--- config.mk ---
export PLATFORM = asap7
export DESIGN_NAME = vga_timing_gen
export DESIGN_NICKNAME = d
export VERILOG_FILES = /design/src/rtl/vga_timing_gen.sv
export SDC_FILE = /design/constraint.sdc
export NUM_CORES = 1
export LEC_CHECK = 0
export ABC_AREA = 0
export BUFFER_PORTS_ARGS = -buffer_cell BUFx2_ASAP7_75t_R
export CAP_MARGIN = 20
export CORE_MARGIN = 2.5
export CORE_UTILIZATION = 40
export CORNER = BC
export DETAILED_ROUTE_END_ITERATION = 10
export PLACE_DENSITY = 0.69
export SYNTH_ARGS = -nofsm -noshare
export SYNTH_HDL_FRONTEND = slang
export SYNTH_SLANG_ARGS = --single-unit
--- constraint.sdc ---
# times in ps, capacitances in fF
create_clock -name clk_in -period 570 [get_ports clk_in]
set_input_delay 142.5 -clock clk_in [delete_from_list [all_inputs] [get_ports clk_in]]
set_output_delay 142.5 -clock clk_in [all_outputs]
set_load 0.5 [all_outputs]
--- src/rtl/vga_timing_gen.sv ---
// vga_timing_gen: parametrised VGA sync/coordinate generator with pixel clock-enable divider.
// Sync, enable and strobe outputs are registered from next-state counts so they align with h_count/v_count.
module vga_timing_gen #(
    parameter int H_VISIBLE = 640,
    parameter int H_FRONT   = 16,
    parameter int H_SYNC    = 96,
    parameter int H_BACK    = 48,
    parameter int V_VISIBLE = 480,
    parameter int V_FRONT   = 10,
    parameter int V_SYNC    = 2,
    parameter int V_BACK    = 33,
    parameter bit H_POL     = 1'b0,
    parameter bit V_POL     = 1'b0,
    parameter int CLK_DIV   = 1,
    parameter int CNT_W     = 10
) (
    input  logic             clk_in,
    input  logic             reset,
    input  logic             enable,
    output logic             pix_en,
    output logic             h_sync,
    output logic             v_sync,
    output logic [CNT_W-1:0] h_count,
    output logic [CNT_W-1:0] v_count,
    output logic             display_en,
    output logic             line_start,
    output logic             frame_start
);
    localparam int H_TOTAL = H_VISIBLE + H_FRONT + H_SYNC + H_BACK;
    localparam int V_TOTAL = V_VISIBLE + V_FRONT + V_SYNC + V_BACK;
    localparam int DIV_W = CLK_DIV > 1 ? $clog2(CLK_DIV) : 1;
    localparam logic [DIV_W-1:0] DIV_LAST = DIV_W'(CLK_DIV - 1);
    localparam logic [CNT_W-1:0] H_LAST = CNT_W'(H_TOTAL - 1);
    localparam logic [CNT_W-1:0] V_LAST = CNT_W'(V_TOTAL - 1);
    localparam logic [CNT_W-1:0] H_VIS = CNT_W'(H_VISIBLE);
    localparam logic [CNT_W-1:0] V_VIS = CNT_W'(V_VISIBLE);
    localparam logic [CNT_W-1:0] H_SS = CNT_W'(H_VISIBLE + H_FRONT);
    localparam logic [CNT_W-1:0] H_SE = CNT_W'(H_VISIBLE + H_FRONT + H_SYNC);
    localparam logic [CNT_W-1:0] V_SS = CNT_W'(V_VISIBLE + V_FRONT);
    localparam logic [CNT_W-1:0] V_SE = CNT_W'(V_VISIBLE + V_FRONT + V_SYNC);

    logic [DIV_W-1:0] div, div_n;
    logic [CNT_W-1:0] h_n, v_n;
    logic             h_wrap, pe_n, hs_act, vs_act;

    // The registered pix_en is the advance qualifier, so counts move on the edge that ends a pix_en cycle.
    always_comb begin
        div_n  = (!enable || div == DIV_LAST) ? '0 : div + 1'b1;
        pe_n   = enable && div_n == DIV_LAST;
        h_wrap = pix_en && h_count == H_LAST;
        h_n    = !enable ? '0 : !pix_en ? h_count : h_wrap ? '0 : h_count + 1'b1;
        v_n    = !enable ? '0 : !h_wrap ? v_count : v_count == V_LAST ? '0 : v_count + 1'b1;
        hs_act = enable && h_n >= H_SS && h_n < H_SE;
        vs_act = enable && v_n >= V_SS && v_n < V_SE;
    end

    always_ff @(posedge clk_in or negedge reset) begin
        if (!reset) begin
            div         <= '0;
            pix_en      <= 1'b0;
            h_count     <= '0;
            v_count     <= '0;
            h_sync      <= ~H_POL;
            v_sync      <= ~V_POL;
            display_en  <= 1'b0;
            line_start  <= 1'b0;
            frame_start <= 1'b0;
        end else begin
            div         <= div_n;
            pix_en      <= pe_n;
            h_count     <= h_n;
            v_count     <= v_n;
            h_sync      <= hs_act ? H_POL : ~H_POL;
            v_sync      <= vs_act ? V_POL : ~V_POL;
            display_en  <= enable && h_n < H_VIS && v_n < V_VIS;
            line_start  <= enable && h_wrap;
            frame_start <= enable && h_wrap && v_n == '0;
        end
    end
endmodule

==> results_dict.tcl, run 1 <==
set metrics [dict create \
    outcome "completed" \
    period_share_pct 50.6 \
    vias_per_cell 6.19 \
    min_period_ps 288 \
    final_cell_mix "INVx1, BUFx2, DFFASRHQNx1, TIEHIx1, AND3x1" \
    fmax_mhz 3470 \
    final_max_slew_viol_count 0 \
    ant_nets 0 \
    n_antenna_cell 0 \
    crit_path_max_fanout 21 \
    postSynthCellCount 171 \
    cts_max_path_buffers 2 \
    finalSetupViolCount 0 \
    grt_first_pass_wirelength_um 768 \
    gp_congestion 0.529 \
    worst_slew_margin_rel_pct 72.4 \
    cts_setup_buffers 0 \
    cts_made_buffers 3 \
    cts_tree "done" \
    wl_per_cell_um 1.79 \
    maxCapViolCount 0 \
    postCtsResizedCells 0 \
    die_y_um 12.6 \
    layout-drive-gt1-share_pct 29.9 \
    first_global_vias 1522 \
    p_leak_nw 13.9 \
    syn_avg_cell_area_sq_um 0.135 \
    track_usage_pct 3.69 \
    synth_cell_types 31 \
    grt_remaining_overflow 0 \
    ys_seq_area_share_pct 42.8 \
    place_hpwl_um 377 \
    final_common_cell "INVx1" \
    die_area_sq_um 159 \
    port_buffers 28 \
    clkSinkCount 26 \
    cts_root_buf "BUFx2" \
    h-tree-depth 1 \
    postPlaceCellArea_sq_um 27.2 \
    design_area_sq_um 27.5 \
    synth-seq-cells 26 \
    pin_count 29 \
    rows 27 \
    area_growth_pct 19.2 \
    drc 0 \
    fill_cells 310 \
    grt_max_degree 27 \
    fin_util_pct 50.2 \
    final.setup.tns_ps 0 \
    p_total_mw 0.0818 \
    hold_class "flip-flop to flip-flop" \
    skew_ps 4.33 \
    die_w_um 12.6 \
    hold_viol_final 0 \
    fin_nets 225 \
    dr.pass1.iters 2 \
    required_ps 595 \
    ir_drop_v 0.00104 \
    rsz0062_at_grt "false" \
    clock_latency_ps 39 \
    core_sq_um 54.7 \
    crit_type "input port to flip-flop" \
    m3_length_um 232 \
    start_util_pct 42.1 \
    endpoint_kind "flip-flop" \
    post_synth_instance_area_sq_um 23.1 \
    drt_wl_total_um 492 \
    crit_path_start_kind "input port" \
    multi_input_area_sq_um 11.1 \
    cts_hold_buf 0 \
    clkTransAtPathRegs_ps 36 \
    power_density_nw_per_um2 2980 \
    ff_latch_area_sq_um 9.86 \
    wl_m4_um 51 \
    yosysWarnings 1 \
    drtIter0Drc 60 \
    wl_m2_um 193 \
    tightest_slew_ps 88.4 \
    arrival_ps 313 \
    num_vias 1702 \
]
==> cells by family after synthesis <==
group,Yosys count,synth area share [%]
AO/OA/AOI/OAI,22,10.8
AND/OR/NAND/NOR,70,29.5
XOR/XNOR,11,7.72
buffers and inverters,41,9.04
other,1,0.190
flip-flops,26,42.8
==> Yosys cell counts <==
library cell | n | area share, %
AND2x2 | 5 | 1.9
AND3x1 | 13 | 4.9
AND4x1 | 6 | 2.7
AND5x1 | 4 | 2.0
AO21x1 | 9 | 3.4
AO31x2 | 1 | 1.0
AOI21x1 | 1 | 0.51
BUFx2 | 6 | 1.9
BUFx6f | 1 | 0.63
DFFASRHQNx1 | 26 | 43
INVx1 | 33 | 6.3
INVx2 | 1 | 0.25
NAND2x1 | 11 | 4.2
NAND3x1 | 2 | 1.4
NOR2x1 | 8 | 3.0
OA211x2 | 3 | 1.5
OA21x2 | 5 | 2.2
OA31x2 | 1 | 0.95
OA33x2 | 1 | 0.63
OAI21x1 | 1 | 0.51
OR2x2 | 4 | 1.5
OR2x4 | 1 | 0.51
OR3x1 | 5 | 1.9
OR3x4 | 1 | 0.57
OR4x1 | 3 | 1.3
OR5x1 | 6 | 3.0
OR5x2 | 1 | 0.57
TIEHIx1 | 1 | 0.19
XNOR2x1 | 1 | 0.76
XNOR2x2 | 9 | 6.3
XOR2x2 | 1 | 0.70
==> final timing paths <==
path	startpoint	cells past startpoint	to	slack (ps)
setup reg to reg	h_count[2]	6	v_sync	299
hold reg to reg	h_count[3]	2	h_count[3]	52
hold / removal	h_count[3]	2	h_count[3]	52
setup / recovery	enable	6	frame_start	282
max in group asynchronous	reset	1	h_sync	416
min in group asynchronous	reset	1	v_count[8]	112
==> layout make-up <==
class | count | area share (%)
Tap cell | 54 | 5.73
Inverter | 34 | 5.47
Multi-Input combinational cell | 103 | 40.3
Sequential cell | 26 | 35.9
Timing Repair Buffer | 28 | 7.43
Tie cell | 26 | 4.14
Clock inverter | 1 | 0.265
Clock buffer | 3 | 0.796
==> per-layer routing <==
layer,vias to the layer above,share of wire [%],GRT usage [%]
M1,645,-,-
M2,928,39,8.19
M3,110,47,7.17
M4,19,10,1.55
M5,0,2.8,1.00
M6,0,0,0
M7,-,0,0
==> sequential cells by signal, indices dropped and copies added (netlist names) <==
name	count
pix_en	1
display_en	1
h_sync	1
v_sync	1
h_count	10
line_start	1
frame_start	1
v_count	10
==> critical path, cell delays in order <==
cell	delay (ps)
BUFx2	30
INVx1	37
AO31x2	32
OA33x2	20
OA211x2	19
AND5x1	30
==> power breakdown <==
| group | internal (mW) | switching [mW] |
|---|---|---|
| Combinational | 0.00275 | 0.00586 |
| Clock | 0.00833 | 0.0227 |
| Sequential | 0.0413 | 0.000808 |
| Total | 0.0524 | 0.0294 |
==> stage by stage <==
step	hold slack, ps	setup WS [ps]	cells
final	52.3	282	275
after global routing	54.2	279	275
after CTS	52.1	283	275
after detailed placement	50.6	242	271
after global placement	51.2	245	271
after floorplan	48.8	298	196
(Power assumes the default switching activity.)
==> run 2, diff against run 1 <==
--- a/config.mk
+++ b/config.mk
@@ -12,7 +12,7 @@
 export CORE_UTILIZATION = 40
 export CORNER = BC
 export DETAILED_ROUTE_END_ITERATION = 10
-export PLACE_DENSITY = 0.69
+export PLACE_DENSITY = 0.72
 export SYNTH_ARGS = -nofsm -noshare
 export SYNTH_HDL_FRONTEND = slang
 export SYNTH_SLANG_ARGS = --single-unit
==> constraint.sdc (replaced) <==
# times in ps, capacitances in fF
create_clock -name clk_in -period 245 [get_ports clk_in]
set_input_delay 61.25 -clock clk_in [delete_from_list [all_inputs] [get_ports clk_in]]
set_output_delay 61.25 -clock clk_in [all_outputs]
set_load 0.5 [all_outputs]
==> run 2 against run 1 <==
  * Clock-buffer cell count increased by 1
  * Die area unchanged
  * Total power grew to 2.5 times the previous value
  * Cell area rose by 8.4%
  * Via count increased by 4.4%
  * Combinational power rose to 2.8 times the previous value
  * Routed wire length increased by 1.4%
  * Non-clock buffer count increased by 25
  * Worst hold slack worse by 21 ps
  * Worst setup slack lost 280 ps
  * Sequential share of layout area fell by 2.8 points
  * Register-to-register slack lost 290 ps
==> results_dict.tcl, run 2 (same netlist as run 1, synthesis figures left out) <==
set metrics [dict create \
    port_buffers 28 \
    place_hpwl_um 408 \
    final_max_slew_viol_count 0 \
    area_growth_pct 29.2 \
    clkTransAtPathRegs_ps 33 \
    dr.pass1.iters 2 \
    first_global_vias 1615 \
    die_area_sq_um 159 \
    multi_input_area_sq_um 11.1 \
    cts_made_buffers 3 \
    power_density_nw_per_um2 6920 \
    core_sq_um 54.7 \
    ff_latch_area_sq_um 9.86 \
    endpoint_kind "flip-flop" \
    final_cell_mix "INVx1, BUFx2, DFFASRHQNx1, TIEHIx1, BUFx3" \
    startpoint "pix_en" \
    reg2reg_to "frame_start" \
    drc 0 \
    grt_max_degree 27 \
    num_vias 1777 \
    drtIter0Drc 32 \
    final.setup.tns_ps 0 \
    crit_path_max_fanout 5 \
    fin_nets 250 \
    min_period_ps 240 \
    rrSetupSlack_ps 5 \
    rsz0062_at_grt "false" \
    fill_cells 317 \
    slowest_stage "DFFASRHQNx1" \
    n_antenna_cell 0 \
    hold_class "input port to async pin" \
    cts_root_buf "BUFx2" \
    layout-drive-gt1-share_pct 37.0 \
    die_w_um 12.6 \
    tightest_slew_ps 86.3 \
    wl_m4_um 48 \
    wl_per_cell_um 1.66 \
    finalSetupViolCount 0 \
    reg_top3 "h_count (10), v_count (10)" \
    crit_path_start_kind "flip-flop" \
    hold_viol_final 0 \
    cp_slowest_stage_delay_ps 48 \
    critPathCapture "frame_start" \
    ir_drop_v 0.00222 \
    fmax_mhz 4160 \
    h-tree-depth 1 \
    outcome "completed" \
    gp_congestion 0.518 \
    worst_r2r_path_depth 6 \
    fin_util_pct 54.4 \
    arrival_ps 266 \
    wl_m2_um 196 \
    cts_tree "done" \
    grt_first_pass_wirelength_um 796 \
    maxCapViolCount 0 \
    rr_startpoint "pix_en" \
    m3_length_um 243 \
    clkSinkCount 26 \
    period_share_pct 98.1 \
    final_common_cell "INVx1" \
    p_leak_nw 17.4 \
    pin_count 29 \
    crit_type "flip-flop to flip-flop" \
    track_usage_pct 3.74 \
    vias_per_cell 5.92 \
    skew_ps 3.57 \
    required_ps 271 \
    die_y_um 12.6 \
    drt_wl_total_um 499 \
    cts_max_path_buffers 2 \
    rows 27 \
    grt_remaining_overflow 0 \
    clock_latency_ps 38 \
    ant_nets 0 \
    worst_slew_margin_rel_pct 73.0 \
    path_cells "OR5x2 -> OR2x2 -> OR5x1 -> XNOR2x2 -> OA211x2 -> AND5x1" \
    cts_hold_buf 0 \
    start_util_pct 42.1 \
]
## run 2: cell types whose count changed in the layout (fill, tap and decap cells not counted), sizes merged
cell and change:
BUF +26, INV -1
## run 2: power breakdown
part	internal [mW]	leakage [nW]	switching (mW)	total [mW]
clock network	0.0353	0.283	0.0493	0.0846
logic	0.00914	14.4	0.0153	0.0244
registers	0.0961	2.70	0.000929	0.0970
total	0.141	17.4	0.0655	0.206
## run 2: through the flow
step	power (mW)	instances	hold slack [ps]	instance area (sq um)	setup WS [ps]
6_report	0.206	300	31.7	29.8	4.54
5_1_grt	0.212	300	31.1	29.8	0.893
4_1_cts	0.207	297	32.4	29.5	1.39
3_5_place_dp	0.125	293	60.5	29.1	6.76
3_3_place_gp	0.124	293	59.5	29.1	8.86
2_1_floorplan	0.114	196	35.5	24.1	4.23
## run 2: metal layers
| layer | global-route usage (%) | vias to the layer above | part of all wire [%] |
|---|---|---|---|
| M2 | 8.18 | 982 | 39 |
| M5 | 0.902 | 0 | 2.2 |
| M3 | 7.39 | 84 | 49 |
| M4 | 1.62 | 16 | 9.6 |
| M6 | 0 | 0 | 0 |
| M1 | - | 695 | - |
| M7 | 0 | - | 0 |
## run 2: timing repair
item,CTS,global route
endpoints found under the setup margin,0,2
setup buffers,0,3
resized for setup,0,1
## run 2: worst min-delay path by stage
stage                  to  cells past startpoint  slack, ps        from
6_report       v_count[6]                      1         32       reset
5_1_grt        v_count[6]                      1         31       reset
4_1_cts        h_count[2]                      1         32       reset
3_5_place_dp   h_count[3]                      3         60  h_count[3]
3_3_place_gp   h_count[3]                      3         60  h_count[3]
2_1_floorplan      h_sync                      0         35       reset
## run 2: final cells by class
cell class,instances,share of cell area (%)
tie,26,3.82
multi-input combinational,103,37.2
inverter,34,5.04
sequential,26,33.1
tap,54,5.29
timing repair buffer,53,14.3
clock buffer,4,1.32
## run 2: critical path: cells and delay by family, from the launching register on
| family | cells | cell delay [ps] |
|---|---|---|
| AND/OR/NAND/NOR | 4 | 139 |
| XOR/XNOR | 1 | 23 |
| flip-flops | 1 | 48 |
| AO/OA/AOI/OAI | 1 | 18 |
==> run 3, diff against run 2 <==
--- a/config.mk
+++ b/config.mk
@@ -11,8 +11,10 @@
 export CORE_MARGIN = 2.5
 export CORE_UTILIZATION = 40
 export CORNER = BC
+export CTS_BUF_LIST = BUFx2_ASAP7_75t_R
 export DETAILED_ROUTE_END_ITERATION = 10
 export PLACE_DENSITY = 0.72
+export REMOVE_ABC_BUFFERS = 1
 export SYNTH_ARGS = -nofsm -noshare
 export SYNTH_HDL_FRONTEND = slang
 export SYNTH_SLANG_ARGS = --single-unit
==> run 3 against run 2 <==
  * Cell area down 1.5%
  * Clock-buffer cell count down 1
  * Fmax up 0.43%
  * Sequential power about the same
  * First-iteration DRC count down 25%
  * Largest cell class unchanged
  * Highest routed layer unchanged
==> results_dict.tcl, run 3 (same netlist as run 1, synthesis figures left out) <==
set metrics [dict create \
    outcome "completed" \
    core_sq_um 54.7 \
    rr_startpoint "pix_en" \
    combinationalPowerShare_pct 12.9 \
    power_density_nw_per_um2 6420 \
    final_cell_mix "INVx1, BUFx2, DFFASRHQNx1, TIEHIx1, BUFx3" \
    crit_path_max_fanout 8 \
    postPlaceCellArea_sq_um 28.9 \
    m3_length_um 246 \
    tightest_slew_ps 87.8 \
    cts_made_buffers 3 \
    dr.pass1.iters 3 \
    arrival_ps 275 \
    worst_slew_margin_rel_pct 72.6 \
    required_ps 281 \
    clkTransAtPathRegs_ps 33 \
    drt_wl_total_um 493 \
    rsz0062_at_grt "false" \
    grt_first_pass_wirelength_um 799 \
    die_y_um 12.6 \
    area_growth_pct 27.3 \
    dp.cells 291 \
    wl_per_cell_um 1.67 \
    worst_r2r_path_depth 6 \
    wl_m4_um 47 \
    hold_viol_final 0 \
    seqPwrFrac_pct 51.5 \
    reg_top3 "h_count (10), v_count (10)" \
    clock_latency_ps 38 \
    pre_cts_slack_ps 3.91 \
    crit_path_start_kind "flip-flop" \
    switching_power_mw 0.0649 \
    grt_remaining_overflow 0 \
    clkSinkCount 26 \
    h-tree-depth 1 \
    rrSetupSlack_ps 6 \
    clkPwrFrac_pct 35.5 \
    cts_max_path_buffers 2 \
    wl_m2_um 189 \
    period_share_pct 97.7 \
    gp_congestion 0.522 \
    fin_util_pct 53.6 \
    crit_type "flip-flop to flip-flop" \
    final_common_cell "INVx1" \
    fin_cells 295 \
    final_max_slew_viol_count 0 \
    p_total_mw 0.188 \
    layout-drive-gt1-share_pct 36.1 \
    switching_share_pct 34.4 \
    n_antenna_cell 0 \
    num_vias 1758 \
    fill_cells 303 \
    start_util_pct 42.1 \
    p_leak_nw 16.7 \
    fmax_mhz 4180 \
    hold_class "input port to async pin" \
    cts_hold_buf 0 \
    reg2reg_to "v_sync" \
    die_area_sq_um 159 \
    ir_drop_v 0.00202 \
    first_global_vias 1666 \
    drc 0 \
    port_buffers 28 \
    design_area_sq_um 29.3 \
    min_period_ps 239 \
    endpoint_kind "flip-flop" \
    skew_ps 4.72 \
    fin_nets 245 \
    p_int_mw 0.123 \
    track_usage_pct 3.78 \
    vias_per_cell 5.96 \
    ant_nets 0 \
    place_hpwl_um 406 \
    finalSetupViolCount 0 \
    grt_max_degree 27 \
    cts_tree "done" \
    maxCapViolCount 0 \
    drtIter0Drc 24 \
    pin_count 29 \
    cts_root_buf "BUFx2" \
    die_w_um 12.6 \
    rows 27 \
    fin_ws_ps 5.57 \
]
-- run 3: cell count changes in the layout (fill, tap and decap cells not counted), sizes merged --
cell / change
BUF: -6
INV: +1
-- run 3: metal layers --
layer,part of all wire (%),track usage [%],up-vias
M4,9.5,1.62,19
M3,50,7.76,94
M6,0,0,0
M7,0,0,-
M1,-,-,684
M5,2.0,0.851,0
M2,38,8.02,961
-- run 3: power groups by stage --
stage          sequential, mW  clock, mW  combinational, mW
2_1_floorplan           0.101          0             0.0114
3_3_place_gp            0.100          0             0.0244
3_5_place_dp            0.100          0             0.0244
4_1_cts                0.0970     0.0685             0.0244
5_1_grt                0.0972     0.0734             0.0258
6_report               0.0971     0.0669             0.0243
-- run 3: critical path, cell delays in order, from the launching register on --
cell,delay (ps)
DFFASRHQNx1,48
OR5x2,51
NOR2x2,19
AND3x1,27
XNOR2x2,28
OR4x1,30
OR5x1,33
-- run 3: what timing repair did --
item,in CTS,in global routing
setup buffers,0,0
endpoints found under the hold margin,0,0
gates resized for setup,0,2
endpoints found under the setup margin,1,4
pin swaps,0,3
-- run 3: final cells by class --
class / instances / area [sq um] / share of cell area, %
sequential: 26 / 9.86 / 33.6
clock buffer: 3 / 0.219 / 0.745
multi-input combinational: 103 / 11.2 / 38.2
timing repair buffer: 48 / 3.79 / 12.9
tap: 54 / 1.57 / 5.37
inverter: 34 / 1.50 / 5.12
tie: 26 / 1.14 / 3.87
clock inverter: 1 / 0.0583 / 0.199
-- run 3: worst max path at each step --
| stage | startpoint | endpoint | depth (start not counted) | slack [ps] |
|---|---|---|---|---|
| after floorplan | h_count[2] | v_sync | 6 | -2 |
| after global placement | h_count[1] | v_sync | 6 | 6 |
| after detailed placement | h_count[1] | v_sync | 6 | 4 |
| after CTS | h_count[1] | v_sync | 6 | -0.6 |
| after global routing | pix_en | display_en | 7 | 0.8 |
| final | pix_en | v_sync | 6 | 6 |
-- run 3: stage by stage --
stage	TNS [ps]	hold WS [ps]
global placement	0	59.8
detailed placement	0	60.5
CTS	-0.610	32.2
floorplan	-3.07	35.5
global route	0	31.1
finish	0	31.1
